Note: the PDK is modified. The flow below ran on IHP SG13G2 with a modified .lib file, in which the cells' delays, pin capacitances and power were randomly rescaled. The results are therefore not those of the original IHP SG13G2. The other PDK files (.lef, .gds, wire RC) are unchanged.

===== src/rtl/snake_pkg.sv =====
// Shared constants for the snake game datapath and sequencer.
//   BIT              : pixel coordinate width
//   GS_*             : game_state encodings driven to the draw stages
//   DIR_*            : direction input encodings
//   game_state_t     : sequencer state type, encoded to match GS_*
package snake_pkg;

  localparam int BIT = 10;

  localparam logic [1:0] GS_IDLE      = 2'b00;
  localparam logic [1:0] GS_PLAY      = 2'b01;
  localparam logic [1:0] GS_GAME_OVER = 2'b11;

  localparam logic [2:0] DIR_IDLE  = 3'b000;
  localparam logic [2:0] DIR_UP    = 3'b001;
  localparam logic [2:0] DIR_DOWN  = 3'b010;
  localparam logic [2:0] DIR_LEFT  = 3'b011;
  localparam logic [2:0] DIR_RIGHT = 3'b100;

  typedef enum logic [1:0] {
    ST_IDLE      = GS_IDLE,
    ST_PLAY      = GS_PLAY,
    ST_GAME_OVER = GS_GAME_OVER
  } game_state_t;

  // A zero direction would put the head on top of the body, so it is not a move.
  function automatic logic is_moving(input logic [2:0] dir);
    return dir != DIR_IDLE;
  endfunction

endpackage


===== src/rtl/game_control_frame_collision_monitor.sv =====
// Accumulates per-frame pixel overlap flags for the game sequencer.
//   clk, reset        : clock, synchronous active-high reset
//   clear             : drop all flags (frame_start or start of a game)
//   video_active      : current pixel is visible
//   snake_head_active, snake_body_active, apple_active : draw-stage coverage
//   body_hit          : head and body overlapped on a visible pixel this frame
//   head_seen         : head was drawn on at least one visible pixel this frame
//   apple_hit         : head and apple overlapped on a visible pixel this frame
module frame_collision_monitor (
  input  logic clk,
  input  logic reset,
  input  logic clear,
  input  logic video_active,
  input  logic snake_head_active,
  input  logic snake_body_active,
  input  logic apple_active,
  output logic body_hit,
  output logic head_seen,
  output logic apple_hit
);

  // The sequencer samples the flags in the same cycle that clear is raised,
  // so clearing here loses nothing from the frame just finished.
  always_ff @(posedge clk) begin
    if (reset || clear) begin
      body_hit  <= 1'b0;
      head_seen <= 1'b0;
      apple_hit <= 1'b0;
    end else if (video_active) begin
      if (snake_head_active && snake_body_active) body_hit  <= 1'b1;
      if (snake_head_active)                      head_seen <= 1'b1;
      if (snake_head_active && apple_active)      apple_hit <= 1'b1;
    end
  end

endmodule


===== src/rtl/game_control.sv =====
// Top-level game sequencer: drives game_state/update to the snake draw stage,
// detects body/wall/apple collisions from draw-stage activity, keeps score.
//   clk, reset        : clock, synchronous active-high reset
//   frame_start       : one-cycle pulse at start of vertical blanking
//   video_active      : current pixel visible
//   start_btn         : debounced start level (rising edge starts a game)
//   direction         : 000 idle, 001 up, 010 down, 011 left, 100 right
//   snake_head_active, snake_body_active, apple_active : draw-stage coverage
//   game_state        : 00 idle, 01 play, 11 game over
//   update            : one-cycle move tick
//   apple_eaten       : one-cycle pulse when an apple is eaten
//   score             : apples eaten this game (saturating)
module game_control
  import snake_pkg::*;
#(
  parameter int BIT             = snake_pkg::BIT,
  parameter int FRAMES_PER_STEP = 8,
  parameter int GAMEOVER_FRAMES = 120,
  parameter int SCORE_BITS      = 8
) (
  input  logic                  clk,
  input  logic                  reset,
  input  logic                  frame_start,
  input  logic                  video_active,
  input  logic                  start_btn,
  input  logic [2:0]            direction,
  input  logic                  snake_head_active,
  input  logic                  snake_body_active,
  input  logic                  apple_active,
  output logic [1:0]            game_state,
  output logic                  update,
  output logic                  apple_eaten,
  output logic [SCORE_BITS-1:0] score
);

  localparam int STEP_W = (FRAMES_PER_STEP > 1) ? $clog2(FRAMES_PER_STEP) : 1;
  localparam int GO_W   = (GAMEOVER_FRAMES > 1) ? $clog2(GAMEOVER_FRAMES) : 1;
  localparam logic [STEP_W-1:0] STEP_LAST = STEP_W'(FRAMES_PER_STEP - 1);
  localparam logic [GO_W-1:0]   GO_LAST   = GO_W'(GAMEOVER_FRAMES - 1);

  if (FRAMES_PER_STEP < 2 || BIT < 1) begin : g_bad_param
    $error("game_control: FRAMES_PER_STEP must be at least 2");
  end

  game_state_t           state, state_n;
  logic                  start_prev;
  logic [STEP_W-1:0]     step_cnt, step_n;
  logic [GO_W-1:0]       gameover_cnt, go_n;
  logic                  skip, skip_n;
  logic                  armed, armed_n;
  logic [SCORE_BITS-1:0] score_n;
  logic                  update_n, eaten_n;
  logic                  flag_clear;
  logic                  body_hit, head_seen, apple_hit;
  logic                  start_rise, step_wrap;

  assign start_rise = start_btn && !start_prev;
  assign step_wrap  = (step_cnt == STEP_LAST);
  assign game_state = state;

  frame_collision_monitor u_monitor (
    .clk               (clk),
    .reset             (reset),
    .clear             (flag_clear),
    .video_active      (video_active),
    .snake_head_active (snake_head_active),
    .snake_body_active (snake_body_active),
    .apple_active      (apple_active),
    .body_hit          (body_hit),
    .head_seen         (head_seen),
    .apple_hit         (apple_hit)
  );

  always_ff @(posedge clk) begin
    if (reset) begin
      state        <= ST_IDLE;
      start_prev   <= 1'b0;
      step_cnt     <= '0;
      gameover_cnt <= '0;
      skip         <= 1'b0;
      armed        <= 1'b0;
      score        <= '0;
      update       <= 1'b0;
      apple_eaten  <= 1'b0;
    end else begin
      state        <= state_n;
      start_prev   <= start_btn;
      step_cnt     <= step_n;
      gameover_cnt <= go_n;
      skip         <= skip_n;
      armed        <= armed_n;
      score        <= score_n;
      update       <= update_n;
      apple_eaten  <= eaten_n;
    end
  end

  always_comb begin
    state_n    = state;
    step_n     = step_cnt;
    go_n       = gameover_cnt;
    skip_n     = skip;
    armed_n    = armed;
    score_n    = score;
    update_n   = 1'b0;
    eaten_n    = 1'b0;
    flag_clear = frame_start;

    case (state)
      ST_IDLE: begin
        // A frame_start coinciding with the start edge is simply dropped:
        // the step counter is restarted regardless.
        if (start_rise) begin
          state_n    = ST_PLAY;
          score_n    = '0;
          step_n     = '0;
          skip_n     = 1'b1;
          armed_n    = 1'b0;
          flag_clear = 1'b1;
        end
      end

      ST_PLAY: begin
        if (frame_start) begin
          step_n = step_wrap ? '0 : step_cnt + 1'b1;
          if (skip) begin
            // The first frame of a game may be partial, so its flags are
            // not trusted for collision decisions.
            skip_n = 1'b0;
            if (step_wrap && is_moving(direction)) begin
              update_n = 1'b1;
              armed_n  = 1'b1;
            end
          end else begin
            armed_n = 1'b0;
            if (body_hit || !head_seen) begin
              state_n = ST_GAME_OVER;
              go_n    = '0;
            end else begin
              // Only the frame right after a move counts as an apple hit,
              // so a lingering overlap is not scored twice.
              if (armed && apple_hit) begin
                eaten_n = 1'b1;
                if (score != '1) score_n = score + 1'b1;
              end
              if (step_wrap && is_moving(direction)) begin
                update_n = 1'b1;
                armed_n  = 1'b1;
              end
            end
          end
        end
      end

      ST_GAME_OVER: begin
        if (frame_start) begin
          if (gameover_cnt == GO_LAST) state_n = ST_IDLE;
          else                         go_n    = gameover_cnt + 1'b1;
        end
      end

      default: state_n = ST_IDLE;
    endcase
  end

endmodule


===== config.mk =====
export PLATFORM = ihp-sg13g2
export DESIGN_NAME = game_control
export DESIGN_NICKNAME = d
export VERILOG_FILES = /design/src/rtl/snake_pkg.sv /design/src/rtl/game_control_frame_collision_monitor.sv /design/src/rtl/game_control.sv
export SDC_FILE = /design/constraint.sdc
export NUM_CORES = 1
export LEC_CHECK = 0
export ABC_AREA = 1
export BUFFER_PORTS_ARGS = -buffer_cell sg13g2_buf_2
export CAP_MARGIN = 20
export CORE_MARGIN = 18
export CORE_UTILIZATION = 53
export CTS_BUF_LIST = sg13g2_buf_8
export DETAILED_ROUTE_END_ITERATION = 8
export GPL_TIMING_DRIVEN = 1
export LIB_FILES = /design/modified/sg13g2_stdcell_typ_1p20V_25C.lib
export PLACE_DENSITY = 0.75
export SETUP_SLACK_MARGIN = 0.2
export SYNTH_ARGS = -nofsm -noshare
export SYNTH_HDL_FRONTEND = slang
export SYNTH_SLANG_ARGS = --single-unit

===== constraint.sdc =====
create_clock -name clk -period 1.25 [get_ports clk]
set_input_delay 0.25 -clock clk [delete_from_list [all_inputs] [get_ports clk]]
set_output_delay 0.25 -clock clk [all_outputs]
set_load 0.02 [all_outputs]

===== ihp-sg13g2_excerpts/config.mk =====
# Some lines of ihp-sg13g2/config.mk
# The design's config.mk overrides what is set with ?=.
export DONT_USE_CELLS += \
sg13g2_lgcp_1 \
sg13g2_sighold \
sg13g2_slgcp_1 \
sg13g2_dfrbp_2
export CORE_MARGIN ?= 17.5
export PLACE_DENSITY ?= 0.65
export MIN_ROUTING_LAYER    ?= Metal2
export MAX_ROUTING_LAYER    ?= Metal5

===== ihp-sg13g2_excerpts/tech.lef =====
# Some lines of ihp-sg13g2/lef/sg13g2_tech.lef
LAYER Metal2
  TYPE ROUTING ;
  DIRECTION VERTICAL ;
  PITCH 0.48 ;
  WIDTH 0.20 ;
END Metal2
LAYER Metal3
  TYPE ROUTING ;
  DIRECTION HORIZONTAL ;
  PITCH 0.42 ;
  WIDTH 0.20 ;
END Metal3
LAYER Metal4
  TYPE ROUTING ;
  DIRECTION VERTICAL ;
  PITCH 0.48 ;
  WIDTH 0.20 ;
END Metal4
LAYER Metal5
  TYPE ROUTING ;
  DIRECTION HORIZONTAL ;
  PITCH 0.42 ;
  WIDTH 0.20 ;
END Metal5
# Some lines of ihp-sg13g2/lef/sg13g2_stdcell.lef
SITE CoreSite
  CLASS CORE ;
  SIZE 0.48 BY 3.78 ;
END CoreSite

===== ihp-sg13g2_excerpts/setRC.tcl =====
# Some lines of ihp-sg13g2/setRC.tcl
# kohm/um and pF/um, for estimates until the routed wires are extracted.
set_layer_rc -layer Metal2 -resistance 2.53519E-03 -capacitance 1.69121E-04
set_layer_rc -layer Metal3 -resistance 1.54329E-03 -capacitance 1.82832E-04
set_layer_rc -layer Metal4 -resistance 6.31424E-04 -capacitance 1.66454E-04
set_layer_rc -layer Metal5 -resistance 6.84051E-04 -capacitance 8.57431E-05
set_wire_rc -signal -resistance 2.07259E-03 -capacitance 1.73072E-04
set_wire_rc -clock -resistance 2.48603E-03 -capacitance 1.44812E-04

===== ihp-sg13g2_excerpts/modified/cells.lib =====
/* modified .lib: these are not the original PDK's values */
/* An excerpt, not the whole library; the values are the modified ones that the flow read. It holds,
   for a selection of cell families, the type with the most total area after synthesis (run 1). Some
   cells of the worst setup path after synthesis (run 1) are included. Some of that path's arcs have
   their delay table, with only the index points near the path's slews and loads. Further tables are
   examples, with their first few index points only. Other cells, attributes and tables are omitted.
   */
/* /design/modified/sg13g2_stdcell_typ_1p20V_25C.lib (modified) */
library (sg13g2_stdcell_typ_1p20V_25C) {
  delay_model : table_lookup;
  capacitive_load_unit (1,pf);
  leakage_power_unit : "1pW";
  time_unit : "1ns";
  voltage_unit : "1V";
  input_threshold_pct_fall : 50;
  input_threshold_pct_rise : 50;
  nom_voltage : 1.2;
  output_threshold_pct_fall : 50;
  output_threshold_pct_rise : 50;
  slew_lower_threshold_pct_fall : 20;
  slew_lower_threshold_pct_rise : 20;
  slew_upper_threshold_pct_fall : 80;
  slew_upper_threshold_pct_rise : 80;
  power_lut_template (POWER_7x7ds1) {
    variable_1 : input_transition_time;
    variable_2 : total_output_net_capacitance;
  }
  lu_table_template (TIMING_DELAY_7x7ds1) {
    variable_1 : input_net_transition;
    variable_2 : total_output_net_capacitance;
  }
  power_lut_template (passive_POWER_7x1ds1) {
    variable_1 : input_transition_time;
  }
  cell (sg13g2_a21oi_1) {
    area : 9.072;
    cell_leakage_power : 149.965;
    pin (Y) {
      direction : "output";
      function : "!((A1*A2)+B1)";
      timing () {
        related_pin : "A1";
        timing_sense : negative_unate;
        timing_type : combinational;
        cell_rise (TIMING_DELAY_7x7ds1) {
          index_1 ("0.0186, 0.0966");
          index_2 ("0.001, 0.0234, 0.039");
          values ( \
            "0.0356518, 0.135814, 0.204239", \
            "0.0552123, 0.160483, 0.22923" \
          );
        }
      }
      internal_power () {
        related_pin : "B1";
        rise_power (POWER_7x7ds1) {
          index_1 ("0.0186, 0.0966, 0.174");
          index_2 ("0.001, 0.0234, 0.039");
          values ( \
            "0.00297645, 0.00357032, 0.00351554", \
            "0.00289756, 0.00324001, 0.00330376", \
            "0.00310195, 0.00313841, 0.00321739" \
          );
        }
      }
    }
    pin (A1) {
      direction : "input";
      capacitance : 0.00304406;
    }
    pin (A2) {
      direction : "input";
      capacitance : 0.00307998;
    }
    pin (B1) {
      direction : "input";
      capacitance : 0.00290707;
    }
  }
  cell (sg13g2_buf_16) {
    area : 45.36;
    cell_leakage_power : 2840.05;
    pin (X) {
      direction : "output";
      function : "A";
      timing () {
        related_pin : "A";
        timing_sense : positive_unate;
        timing_type : combinational;
        cell_fall (TIMING_DELAY_7x7ds1) {
          index_1 ("0.0186, 0.0966, 0.174");
          index_2 ("0.001, 0.3744");
          values ( \
            "0.0599668, 0.123082", \
            "0.0951491, 0.159494", \
            "0.118509, 0.184793" \
          );
        }
      }
    }
    pin (A) {
      direction : "input";
      capacitance : 0.0177319;
    }
  }
  cell (sg13g2_dfrbpq_1) {
    area : 48.9888;
    cell_leakage_power : 587.093;
    pin (Q) {
      direction : "output";
      function : "IQ";
      timing () {
        related_pin : "CLK";
        timing_sense : non_unate;
        timing_type : rising_edge;
        cell_rise (TIMING_DELAY_7x7ds1) {
          index_1 ("0.0186, 0.0966, 0.174");
          index_2 ("0.039, 0.0648, 0.108");
          values ( \
            "0.328441, 0.41756, 0.565792", \
            "0.375886, 0.464561, 0.612891", \
            "0.407552, 0.496213, 0.644497" \
          );
        }
      }
    }
    pin (CLK) {
      direction : "input";
      capacitance : 0.00232653;
      internal_power () {
        rise_power (passive_POWER_7x1ds1) {
          index_1 ("0.0186, 0.0966");
          values ( \
            "0.0127038, 0.0122596" \
          );
        }
      }
    }
    pin (D) {
      direction : "input";
      capacitance : 0.00119248;
    }
    pin (RESET_B) {
      direction : "input";
      capacitance : 0.00427279;
    }
    ff (IQ,IQN) {
      clear : "RESET_B'";
      clocked_on : "CLK";
      next_state : "D";
    }
  }
  cell (sg13g2_inv_1) {
    area : 5.4432;
    cell_leakage_power : 84.4243;
    pin (Y) {
      direction : "output";
      function : "!(A)";
    }
    pin (A) {
      direction : "input";
      capacitance : 0.00237998;
    }
  }
  cell (sg13g2_inv_2) {
    area : 7.2576;
    pin (Y) {
      direction : "output";
      function : "!(A)";
      timing () {
        related_pin : "A";
        timing_sense : negative_unate;
        timing_type : combinational;
        cell_rise (TIMING_DELAY_7x7ds1) {
          index_1 ("0.0186, 0.0966");
          index_2 ("0.001, 0.0468");
          values ( \
            "0.0155572, 0.0733428", \
            "0.0292872, 0.110243" \
          );
        }
      }
    }
    pin (A) {
      direction : "input";
      capacitance : 0.00471015;
    }
  }
  cell (sg13g2_nand2_1) {
    area : 7.2576;
    cell_leakage_power : 81.2456;
    pin (Y) {
      direction : "output";
      function : "!(A*B)";
      internal_power () {
        related_pin : "B";
        rise_power (POWER_7x7ds1) {
          index_1 ("0.0186, 0.0966");
          index_2 ("0.001, 0.0234");
          values ( \
            "0.00366367, 0.00394077", \
            "0.00337715, 0.0036851" \
          );
        }
      }
    }
    pin (A) {
      direction : "input";
      capacitance : 0.00308795;
    }
    pin (B) {
      direction : "input";
      capacitance : 0.00318659;
    }
  }
  cell (sg13g2_nand2_2) {
    area : 10.8864;
    pin (Y) {
      direction : "output";
      function : "!(A*B)";
      timing () {
        related_pin : "A";
        timing_sense : negative_unate;
        timing_type : combinational;
        cell_rise (TIMING_DELAY_7x7ds1) {
          index_1 ("0.0186, 0.0966");
          index_2 ("0.001, 0.0468");
          values ( \
            "0.0149247, 0.063286", \
            "0.0284495, 0.094427" \
          );
        }
      }
    }
    pin (A) {
      direction : "input";
      capacitance : 0.00598303;
    }
    pin (B) {
      direction : "input";
      capacitance : 0.00611305;
    }
  }
  cell (sg13g2_nor2_1) {
    area : 7.2576;
    cell_leakage_power : 136.824;
    pin (Y) {
      direction : "output";
      function : "!(A+B)";
      timing () {
        related_pin : "A";
        timing_sense : negative_unate;
        timing_type : combinational;
        cell_rise (TIMING_DELAY_7x7ds1) {
          index_1 ("0.0186, 0.0966");
          index_2 ("0.001, 0.0234");
          values ( \
            "0.0511764, 0.210959", \
            "0.0800449, 0.248929" \
          );
        }
      }
    }
    pin (A) {
      direction : "input";
      capacitance : 0.00316231;
    }
    pin (B) {
      direction : "input";
      capacitance : 0.00303582;
    }
  }
  cell (sg13g2_o21ai_1) {
    area : 9.072;
    cell_leakage_power : 174.763;
    pin (Y) {
      direction : "output";
      function : "!((A1+A2)*B1)";
      timing () {
        related_pin : "A1";
        timing_sense : negative_unate;
        timing_type : combinational;
        cell_rise (TIMING_DELAY_7x7ds1) {
          index_1 ("0.0186, 0.0966, 0.174");
          index_2 ("0.001, 0.0234, 0.039");
          values ( \
            "0.078873, 0.26388, 0.390561", \
            "0.112511, 0.302118, 0.429133", \
            "0.134383, 0.334843, 0.462323" \
          );
        }
      }
    }
    pin (A1) {
      direction : "input";
      capacitance : 0.00343898;
    }
    pin (A2) {
      direction : "input";
      capacitance : 0.00340741;
    }
    pin (B1) {
      direction : "input";
      capacitance : 0.00327382;
    }
  }
  cell (sg13g2_or3_1) {
    area : 12.7008;
    cell_leakage_power : 176.788;
    pin (X) {
      direction : "output";
      function : "(A+B+C)";
      timing () {
        related_pin : "A";
        timing_sense : positive_unate;
        timing_type : combinational;
        cell_rise (TIMING_DELAY_7x7ds1) {
          index_1 ("0.0186, 0.0966");
          index_2 ("0.001, 0.0234, 0.039");
          values ( \
            "0.0826322, 0.169212, 0.225161", \
            "0.134966, 0.222051, 0.277948" \
          );
        }
      }
    }
    pin (A) {
      direction : "input";
      capacitance : 0.00215321;
    }
    pin (B) {
      direction : "input";
      capacitance : 0.00209793;
    }
    pin (C) {
      direction : "input";
      capacitance : 0.00199456;
    }
  }
  cell (sg13g2_tiehi) {
    area : 7.2576;
    cell_leakage_power : 117.874;
    pin (L_HI) {
      direction : "output";
      function : "1";
    }
  }
  cell (sg13g2_xnor2_1) {
    area : 14.5152;
    cell_leakage_power : 389.534;
    pin (Y) {
      direction : "output";
      function : "!(A^B)";
      timing () {
        related_pin : "A";
        timing_sense : non_unate;
        timing_type : combinational;
        cell_rise (TIMING_DELAY_7x7ds1) {
          index_1 ("0.0186, 0.0966");
          index_2 ("0.001, 0.0234");
          values ( \
            "0.069083, 0.236747", \
            "0.104061, 0.2776" \
          );
        }
      }
    }
    pin (A) {
      direction : "input";
      capacitance : 0.00545314;
    }
    pin (B) {
      direction : "input";
      capacitance : 0.00493566;
    }
  }
}

(results with the modified .lib)
* Cells and area after synthesis (run 1), for the excerpt's cell types
** Instances and area
- dfrbpq_1 :: number 28, area of all instances 1371.7 um^2
- nand2_1 :: number 44, area of all instances 319.3 um^2
- a21oi_1 :: number 24, area of all instances 217.7 um^2
- inv_1 :: number 39, area of all instances 212.3 um^2
- o21ai_1 :: number 9, area of all instances 81.6 um^2
- nand2_2 :: number 5, area of all instances 54.4 um^2
- buf_16 :: number 1, area of all instances 45.4 um^2
- nor2_1 :: number 5, area of all instances 36.3 um^2
- inv_2 :: number 3, area of all instances 21.8 um^2
- xnor2_1 :: number 1, area of all instances 14.5 um^2
- or3_1 :: number 1, area of all instances 12.7 um^2
- tiehi :: number 1, area of all instances 7.3 um^2
- types not in the excerpt (10) :: number 56, area of all instances 544.3 um^2
- all cells :: number 217, area of all instances 2939.3 um^2

* Worst setup path after synthesis (run 1), arc by arc
No wires, ideal clock.
** Start of the path
- Path kind :: register -> register
- Launch clock arrival :: 0.0000 ns
** Arcs
- dfrbpq_1 :: timing arc CLK->Q, transitions rise->rise, slew at the input 0.0000 ns, load 0.0423 pF, arc delay 0.3286 ns, arrival at the output 0.3286 ns
- inv_4 :: timing arc A->Y, transitions rise->fall, slew at the input 0.2219 ns, load 0.0120 pF, arc delay 0.0502 ns, arrival at the output 0.3788 ns
- nand2_2 :: timing arc A->Y, transitions fall->rise, slew at the input 0.0383 ns, load 0.0126 pF, arc delay 0.0317 ns, arrival at the output 0.4106 ns
- inv_4 :: timing arc A->Y, transitions rise->fall, slew at the input 0.0437 ns, load 0.0237 pF, arc delay 0.0325 ns, arrival at the output 0.4431 ns
- buf_16 :: timing arc A->X, transitions fall->fall, slew at the input 0.0246 ns, load 0.0306 pF, arc delay 0.0677 ns, arrival at the output 0.5107 ns
- a22oi_1 :: timing arc B2->Y, transitions fall->rise, slew at the input 0.0208 ns, load 0.0064 pF, arc delay 0.0622 ns, arrival at the output 0.5730 ns
- nand3_1 :: timing arc A->Y, transitions rise->fall, slew at the input 0.0710 ns, load 0.0046 pF, arc delay 0.0616 ns, arrival at the output 0.6345 ns
- inv_2 :: timing arc A->Y, transitions fall->rise, slew at the input 0.0606 ns, load 0.0061 pF, arc delay 0.0307 ns, arrival at the output 0.6653 ns
- nand2_2 :: timing arc A->Y, transitions rise->fall, slew at the input 0.0242 ns, load 0.0304 pF, arc delay 0.0693 ns, arrival at the output 0.7346 ns
- inv_4 :: timing arc A->Y, transitions fall->rise, slew at the input 0.0731 ns, load 0.0220 pF, arc delay 0.0405 ns, arrival at the output 0.7751 ns
- nand4_1 :: timing arc A->Y, transitions rise->fall, slew at the input 0.0340 ns, load 0.0031 pF, arc delay 0.0577 ns, arrival at the output 0.8328 ns
- a21oi_1 :: timing arc A1->Y, transitions fall->rise, slew at the input 0.0545 ns, load 0.0012 pF, arc delay 0.0455 ns, arrival at the output 0.8783 ns
** At the end point
- Arrival :: 0.8783 ns
- Required time :: 1.0994 ns
- Path slack :: 0.2211 ns

(results with the modified .lib)
==> results of run 1 <==
[through the flow]
stage	setup WS (ps)	power, mW
global route	191.0	2.470
finish	287.3	2.393
global placement	195.2	1.672
floorplan	221.1	1.632
CTS	210.5	2.367
detailed placement	182.7	1.673
[cells by family after synthesis]
kind of cell	synth area share, %
flip-flops	46.67
buffers and inverters	12.16
XOR/XNOR	0.4938
other	0.2469
AND/OR/NAND/NOR	29.01
AO/OA/AOI/OAI	11.42
[worst max-delay path: stages, from the launching register on]
cell	delay (ps)
dfrbpq_1	260
o21ai_1	170
nand3_1	90
inv_2	30
nand2_2	80
inv_4	50
nand4_1	70
a21oi_1	60
[cell usage after synthesis (all sizes together)]
cell | number | area [um2]
xnor2 | 1 | 14.52
nand4 | 7 | 76.20
tiehi | 1 | 7.258
o21ai | 9 | 81.65
nand2 | 49 | 373.8
a21o | 2 | 25.40
a22oi | 1 | 10.85
a21oi | 24 | 217.7
nor2 | 5 | 36.29
nand2b | 11 | 99.79
nand3 | 25 | 226.8
buf | 3 | 61.69
dfrbpq | 28 | 1372
inv | 47 | 295.7
or3 | 1 | 12.70
nor3 | 3 | 27.22
[where the power goes]
part           switching, mW  internal (mW)  total [mW]
Clock                  0.192          0.502       0.694
Combinational          0.132          0.120       0.251
Sequential            0.0174           1.43        1.45
[layout make-up]
class | count | share of cell area (%)
Multi-Input combinational cell | 138 | 34.45
Sequential cell | 28 | 39.07
Timing Repair Buffer | 36 | 9.035
Tie cell | 28 | 5.749
Inverter | 47 | 8.368
Clock buffer | 5 | 3.337
[placed cells by master (no fill, tap or decap), types with 3 or more instances in the layout]
cell,count
dfrbpq_1,23
tiehi,28
buf_8,6
inv_1,39
dfrbpq_2,5
nand2_2,6
buf_1,12
buf_2,23
o21ai_1,9
nand2_1,43
nand4_1,7
nor2_1,4
a21oi_1,24
inv_2,3
inv_4,4
nand3_1,25
nand2b_1,11
[state kept, by name (all words and copies together), names as in the netlist]
signal and count:
apple_eaten 1, armed 1, game_state 2, gameover_cnt 7, score 8, skip 1, start_prev 1, step_cnt 3
u_monitor.apple_hit 1, u_monitor.body_hit 1, u_monitor.head_seen 1, update 1
[per-layer routing]
layer,global-route usage [%],vias up,share of wire [%]
Metal5,0,-,0.23
Metal4,0,2,1.9
Metal3,9.016,26,39
Metal2,14.98,617,59
Metal1,-,813,-
[path summary, 6_finish.rpt]
path / endpoint
hold reg to reg: step_cnt[2]
setup / recovery: gameover_cnt[2]
setup reg to reg: gameover_cnt[2]
hold / removal: start_prev
[what timing repair did]
item	4_1_cts	5_1_grt
gates cloned	0	0
pin swaps	0	1
resized for setup	2	9
endpoints found under the hold margin	0	0
setup buffers	0	9
endpoints found under the setup margin	5	23
==> results.md, run 1 <==
* Status: completed
* IO Port Bufs at 22
* Period utilization at 77.01%
* Max-Cap Viols at 0
* Slew HR at 93.83%
* Crit path kind: reg2reg
* Min Tclk post-route at 962.7 ps
* Post-synthesis cell type count at 22
* Worst slew pin tran at 154.8 ps
* Util after Layout at 66.58%
* Share of layout cells above drive strength 1 at 17.73%
* Data arrival, critical path at 940 ps
* Data required, critical path at 1230 ps
* DR pass1 iterations at 4
* Initial antenna violation count at 0
* Seq cells post-synth at 28
* Die W at 110.5 um
* Clock sink count at 28
* Die Height at 110.5 um
* Setup crit end kind: register
* CP startpoint kind: register
* Fill cells at 286
* DR iter-0 viols at 61
* Avg WL per Cell at 17.07 um
* Largest net degree at the start of global routing at 9
* Routed wl Metal4 at 91 um
* Multi-input gate area at 0.001217 mm2
* Avg Inst Size Synth at 13.55 um2
* Reg2reg start: skip
* Critical path peak fanout at 8
* Root Buffer: buf_8
* Placed cell area at 0.003309 mm2
* Reg2Reg Depth at 7
* CTS Hold Buffers Added at 0
* Cell area after synthesis at 0.002939 mm2
* Placed Instances at 268
* Reg-to-reg setup timing slack at 290 ps
* Final non-filler cell total at 282
* Area Overhead vs Synth at 20.25%
* Reg clk slew, reported paths at 30 ps
* DRT Wirelength at 4813 um
* Fmax at 1.039 GHz
* First-pass GRT wire length at 7999 um
* All-Layer GR Usage at 5.804%
* Cell Rows at 19
* CTS tree: built
* Final Instance Area at 0.003534 mm2
* Hold-critical path depth at 3
* Post-synthesis sequential area ratio at 46.67%
* Worst Hold Launch: start_btn
* Metal3 wire len at 1891 um
* Starting Density at 55.37%
* Setup TNS at 0 ps
* Die ar. at 0.01220 mm2
* Top-Level Pins at 23
* Well tap count at 0
* Gr ovfl total at 0
* Worst hold slack at 260.3 ps
* CORE AREA at 0.005309 mm2
* Crit. Startpoint: skip
* Global placement routability congestion at 0.4579
* PwrDens at 677.0 mW/mm2
* FF/Latch Area at 0.001381 mm2
* Antenna diodes at 0
* RSZ-0062 raised after global routing: no
* Cells after Synth at 217
* Final Max Slew Viols at 0
* DP Wirelength at 3610 um
* Final setup fails at 0
* Metal2 WL at 2819 um
* Clk buf depth at 2
* Cell leakage power at 228.3 nW
* CTS Buf Count at 5
* Vias in the first global route at 1475
* DRC Markers at 0
* Vias at 1458
* Setup Skew at 3.958 ps
* Nets at 295
* Clock Latency Late Sink at 140 ps
* H-Tree Depth at 2
* Synth warnings at 1
* Vias/cell at 5.170
* Worst hold path class: in2reg
* Max IR drop VDD at 5.339 mV
* Max-fanout violation count at 0
* Endpoints failing hold at 0
* Antenna violation net count after detailed routing at 0
(Power assumes the default switching activity.)
==> run 2: changes to the inputs <==
--- a/config.mk
+++ b/config.mk
@@ -14,7 +14,7 @@
 export DETAILED_ROUTE_END_ITERATION = 8
 export GPL_TIMING_DRIVEN = 1
 export LIB_FILES = /design/modified/sg13g2_stdcell_typ_1p20V_25C.lib
-export PLACE_DENSITY = 0.75
+export PLACE_DENSITY = 0.78
 export SETUP_SLACK_MARGIN = 0.2
 export SYNTH_ARGS = -nofsm -noshare
 export SYNTH_HDL_FRONTEND = slang
==> constraint.sdc (replaced) <==
create_clock -name clk -period 0.85 [get_ports clk]
set_input_delay 0.17 -clock clk [delete_from_list [all_inputs] [get_ports clk]]
set_output_delay 0.17 -clock clk [all_outputs]
set_load 0.02 [all_outputs]
(results with the modified .lib)
==> results.md, run 2 (synthesis gave the netlist of run 1 again) <==
* Crit path max-delay family: simple AND/OR/NAND/NOR gates
* Crit path kind: reg2reg
* Clock Latency Late Sink at 140 ps
* Period utilization at 122.3%
* Worst hold path class: in2reg
* Psw at 0.6079 mW
* Vias/cell at 5.091
* PwrDens at 843.4 mW/mm2
* Final Max Slew Viols at 0
* Max reg flops at 8
* Most common cell after layout, fill and taps aside: buf_1
* Nets at 374
* Max-fanout violation count at 0
* Data required, critical path at 830 ps
* Clk buf depth at 2
* Antenna violation net count after detailed routing at 0
* All-Layer GR Usage at 7.708%
* DR iter-0 viols at 118
* Max-Cap Viols at 0
* Largest net degree at the start of global routing at 9
* Final setup margin at -189.9 ps
* DRT Wirelength at 6926 um
* First-pass GRT wire length at 10550 um
* Cell Rows at 19
* Largest Register: score
* DR pass1 iterations at 4
* Top-Level Pins at 23
* Critical path buffers and inverters at 2
* Slowest-stage cell, CP: dfrbpq_2
* Min Tclk post-route at 1040 ps
* Share of layout cells above drive strength 1 at 29.67%
* Area Overhead vs Synth at 56.79%
* Routed wl Metal4 at 370 um
* DP Wirelength at 4389 um
* Gate power share at 18.1%
* Fill cells at 173
* Final setup fails at 26
* Well tap count at 0
* IO Port Bufs at 22
* Reg clk slew, reported paths at 30 ps
* Status: finished with violations
* Power share of the sequential group at 54.6%
* Pwr Total at 3.887 mW
* CTS tree: built
* CP startpoint kind: register
* Endpoints failing hold at 0
* Worst slew pin tran at 166.2 ps
* H-Tree Depth at 2
* Slew HR at 93.37%
* Biggest regs: score: 8 flops, gameover_cnt: 7 flops, step_cnt: 3 flops
* Clk pwr share at 27.3%
* Root Buffer: buf_8
* Metal2 WL at 3984 um
* Util after Layout at 86.81%
* Die ar. at 0.01220 mm2
* Avg WL per Cell at 19.03 um
* FF/Latch Area at 0.001392 mm2
* CTS Hold Buffers Added at 0
* Crit path cell chain: nand2_2 > inv_4 > nand4_1 > inv_1 > nand4_1 > nand2_1 > nand2_2 > nand2_2 > nand2_1 > a21oi_1
* Setup Skew at 3.439 ps
* Critical path peak fanout at 7
* Slowest cell delay on critical path at 240 ps
* Die W at 110.5 um
* CORE AREA at 0.005309 mm2
* CTS Buf Count at 5
* Global placement routability congestion at 0.4781
* Cell internal pwr at 3.279 mW
* Max IR drop VDD at 9.411 mV
* Starting Density at 55.37%
* Setup crit end kind: register
* DRC Markers at 0
* Initial antenna violation count at 0
* Final Instance Area at 0.004609 mm2
* Metal3 wire len at 2570 um
* Fmax at 0.9616 GHz
* Antenna diodes at 0
* Vias at 1853
* Gr ovfl total at 0
* Violated checks: negative setup slack
* Cell leakage power at 152.2 nW
* RSZ-0062 raised after global routing: yes
* Data arrival, critical path at 1020 ps
* Placed cell area at 0.003770 mm2
* Vias in the first global route at 1786
* Most frequent cells in the layout: buf_1 (70), inv_1 (35), nand2_1 (31), tiehi (28), buf_2 (26)
* Die Height at 110.5 um
* Most used cell, CP: nand2_2
* Switching share of total power at 15.64%
* Setup TNS at -2702 ps
* Multi-input gate area at 0.001325 mm2
* Clock sink count at 28
==> run 2: cell count changes in the layout (fill, tap and decap cells not counted), sizes merged <==
cell	before	now
inv	47	50
buf	41	120
==> run 2: worst register-to-register path, stage by stage, from the launching register on <==
cell      delay (ps)
dfrbpq_2         240
nand2_2           50
inv_4             20
nand4_1           90
inv_1             60
nand4_1           70
nand2_1           50
nand2_2           80
nand2_2           80
nand2_1           60
a21oi_1           60
==> run 2: final timing paths <==
check,depth (start not counted),startpoint,slack [ps],end
worst max-delay path,10,score[1],-190,score[0]
worst min-delay path,3,start_btn,190,start_prev
worst max register to register,10,score[1],-190,score[0]
worst min register to register,2,step_cnt[2],360,step_cnt[2]
==> run 2: layout make-up <==
cell class / instances / share of cell area (%)
Clock buffer: 5 / 2.559
Clock inverter: 3 / 0.3543
Inverter: 47 / 6.929
Multi-Input combinational cell: 138 / 28.74
Sequential cell: 28 / 30.20
Tie cell: 28 / 4.409
Timing Repair Buffer: 115 / 26.81
==> run 2: power groups by stage <==
stage,Clock [mW],Combinational (mW),Sequential (mW)
after floorplan,0,0.262,2.15
after global placement,0,0.452,2.14
after detailed placement,0,0.461,2.14
after CTS,1.07,0.578,2.12
after global routing,1.12,0.749,2.12
final,1.06,0.702,2.12
==> run 2: stage by stage <==
step,hold WS [ps],setup WS (ps),instances
6_report,188.7,-189.9,364
5_1_grt,186.3,-274.6,364
4_1_cts,179.0,-76.07,345
3_5_place_dp,328.9,-130.1,322
3_3_place_gp,326.1,-102.5,322
2_1_floorplan,247.7,-109.2,244
==> run 2: timing repair <==
item | 4_1_cts | 5_1_grt
setup buffers | 15 | 19
endpoints found under the setup margin | 37 | 37
gates resized for setup | 39 | 34
pin swaps | 17 | 17
==> run 2: layer usage <==
metal	share of wire [%]	vias up	global-route usage [%]
Metal1	-	980	-
Metal4	5.3	0	0.1590
Metal3	37	63	10.28
Metal2	58	810	22.02
Metal5	0	-	0
==> run 3: changes to the inputs <==
--- a/config.mk
+++ b/config.mk
@@ -6,15 +6,15 @@
 export NUM_CORES = 1
 export LEC_CHECK = 0
 export ABC_AREA = 1
-export BUFFER_PORTS_ARGS = -buffer_cell sg13g2_buf_2
 export CAP_MARGIN = 20
 export CORE_MARGIN = 18
 export CORE_UTILIZATION = 53
 export CTS_BUF_LIST = sg13g2_buf_8
 export DETAILED_ROUTE_END_ITERATION = 8
+export DONT_BUFFER_PORTS = 1
 export GPL_TIMING_DRIVEN = 1
 export LIB_FILES = /design/modified/sg13g2_stdcell_typ_1p20V_25C.lib
-export PLACE_DENSITY = 0.78
+export PLACE_DENSITY = 0.72
 export SETUP_SLACK_MARGIN = 0.2
 export SYNTH_ARGS = -nofsm -noshare
 export SYNTH_HDL_FRONTEND = slang
(results with the modified .lib)
==> results.md, run 3 (synthesis gave the netlist of run 1 again) <==
* Status: finished with violations
* Violated checks: negative setup slack
* DR pass1 iterations at 4
* PwrDens at 889.1 mW/mm2
* CORE AREA at 0.005309 mm2
* Final Instance Area at 0.004228 mm2
* Most common cell after layout, fill and taps aside: buf_1
* Setup crit end kind: register
* Initial antenna violation count at 0
* RSZ-0062 raised after global routing: yes
* All-Layer GR Usage at 6.637%
* Avg WL per Cell at 16.17 um
* Max-Cap Viols at 0
* Final setup fails at 22
* Max IR drop VDD at 9.253 mV
* Fmax at 1.055 GHz
* Endpoints failing hold at 0
* IO Port Bufs at 0
* Clock Latency Late Sink at 140 ps
* H-Tree Depth at 2
* DP Wirelength at 3884 um
* GR peak layer: Metal2
* Slew HR at 93.92%
* Setup TNS at -1263 ps
* Max-fanout violation count at 0
* Min Tclk post-route at 947.9 ps
* Crit path cell chain: inv_4 > nand2_2 > inv_4 > o21ai_1 > nand2_1 > inv_4 > nand3_1 > inv_2 > nand2_1 > a21oi_2
* Most used cell, CP: inv_4
* Most frequent cells in the layout: buf_1 (65), nand2_1 (39), inv_1 (35), tiehi (28), nand3_1 (25)
* Starting Density at 55.37%
* Antenna violation net count after detailed routing at 0
* Slowest-stage cell, CP: dfrbpq_2
* Period utilization at 111.5%
* Vias in the first global route at 1675
* Cell leakage power at 175.8 nW
* Slowest cell delay on critical path at 270 ps
* Die ar. at 0.01220 mm2
* CTS Buf Count at 5
* Antenna diodes at 0
* Placed cell area at 0.003578 mm2
* Reg-to-reg setup timing slack at -100 ps
* DR iter-0 viols at 74
* Data required, critical path at 840 ps
* Worst hold path class: in2reg
* DRC Markers at 0
* Die W at 110.5 um
* DRT Wirelength at 5497 um
* Largest net degree at the start of global routing at 19
* Biggest regs: score: 8 flops, gameover_cnt: 7 flops, step_cnt: 3 flops
* Metal2 GRT Util at 17.57%
* CTS tree: built
* Max reg flops at 8
* Well tap count at 0
* Nets at 350
* Routing usage on Metal4 at 0%
* Grt Metal3 use at 9.988%
* Cell Rows at 19
* Area Overhead vs Synth at 43.83%
* Critical path peak fanout at 7
* Reg clk slew, reported paths at 30 ps
* First-pass GRT wire length at 9144 um
* Top-Level Pins at 23
* Vias at 1685
* Final Max Slew Viols at 0
* CP startpoint kind: register
* Pwr Total at 3.759 mW
* Worst slew pin tran at 152.6 ps
* Largest Register: score
* Data arrival, critical path at 940 ps
* Crit path kind: reg2reg
* Setup Skew at 4.134 ps
* Post-Place Setup Slack at -129.4 ps
* Final setup margin at -97.91 ps
* Die Height at 110.5 um
* Clk buf depth at 2
* Root Buffer: buf_8
* Global placement routability congestion at 0.4725
* Vias/cell at 4.956
* Share of layout cells above drive strength 1 at 21.76%
* Gr ovfl total at 0
* Clock sink count at 28
## run 3: cell count changes in the layout (fill, tap and decap cells not counted), sizes merged
cell,previous run,this run
buf,120,96
## run 3: final timing paths
| check | start | endpoint | cells after the start |
|---|---|---|---|
| min | reset | gameover_cnt[4] | 1 |
| max reg2reg | game_state[1] | game_state[1] | 10 |
| min reg2reg | step_cnt[2] | step_cnt[2] | 2 |
| max | game_state[1] | game_state[1] | 10 |
## run 3: what timing repair did
action,4_1_cts,5_1_grt
pin swaps,10,14
setup endpoints to repair,37,37
gates resized for setup,38,20
hold buffers,0,0
setup buffers,12,15
## run 3: cell type report
| cell class | count | area [um2] |
|---|---|---|
| clock buffer | 5 | 117.9 |
| clock inverter | 3 | 16.33 |
| fill | 211 | 1081 |
| inverter | 47 | 312.1 |
| multi-input combinational | 138 | 1265 |
| sequential | 28 | 1390 |
| tie | 28 | 203.2 |
| timing repair buffer | 91 | 923.5 |
## run 3: worst max-delay path, delay by kind of cell, from the launching register on
kind	cells	cell delay [ps]
flip-flops	1	270
AND/OR/NAND/NOR	4	240
buffers and inverters	4	160
AO/OA/AOI/OAI	2	120
## run 3: metal layers
metal / vias to the layer above / part of all wire [%] / routed length [um]
Metal4: 0 / 2.8 / 155
Metal1: 929 / - / -
Metal5: - / 0 / 0
Metal3: 34 / 41 / 2276
Metal2: 722 / 56 / 3066
## run 3: power by group
part | switching, mW | internal, mW
clock network | 0.308 | 0.760
registers | 0.0183 | 2.10
logic | 0.238 | 0.330
total | 0.565 | 3.19
## run 3: through the flow
| step | hold slack, ps | instances | util [%] |
|---|---|---|---|
| floorplan | 247.7 | 244 | - |
| global placement | 233.5 | 305 | 67.40 |
| detailed placement | 234.3 | 305 | 67.40 |
| CTS | 81.27 | 325 | 75.53 |
| global route | 73.21 | 340 | 79.63 |
| finish | 81.98 | 340 | 79.63 |
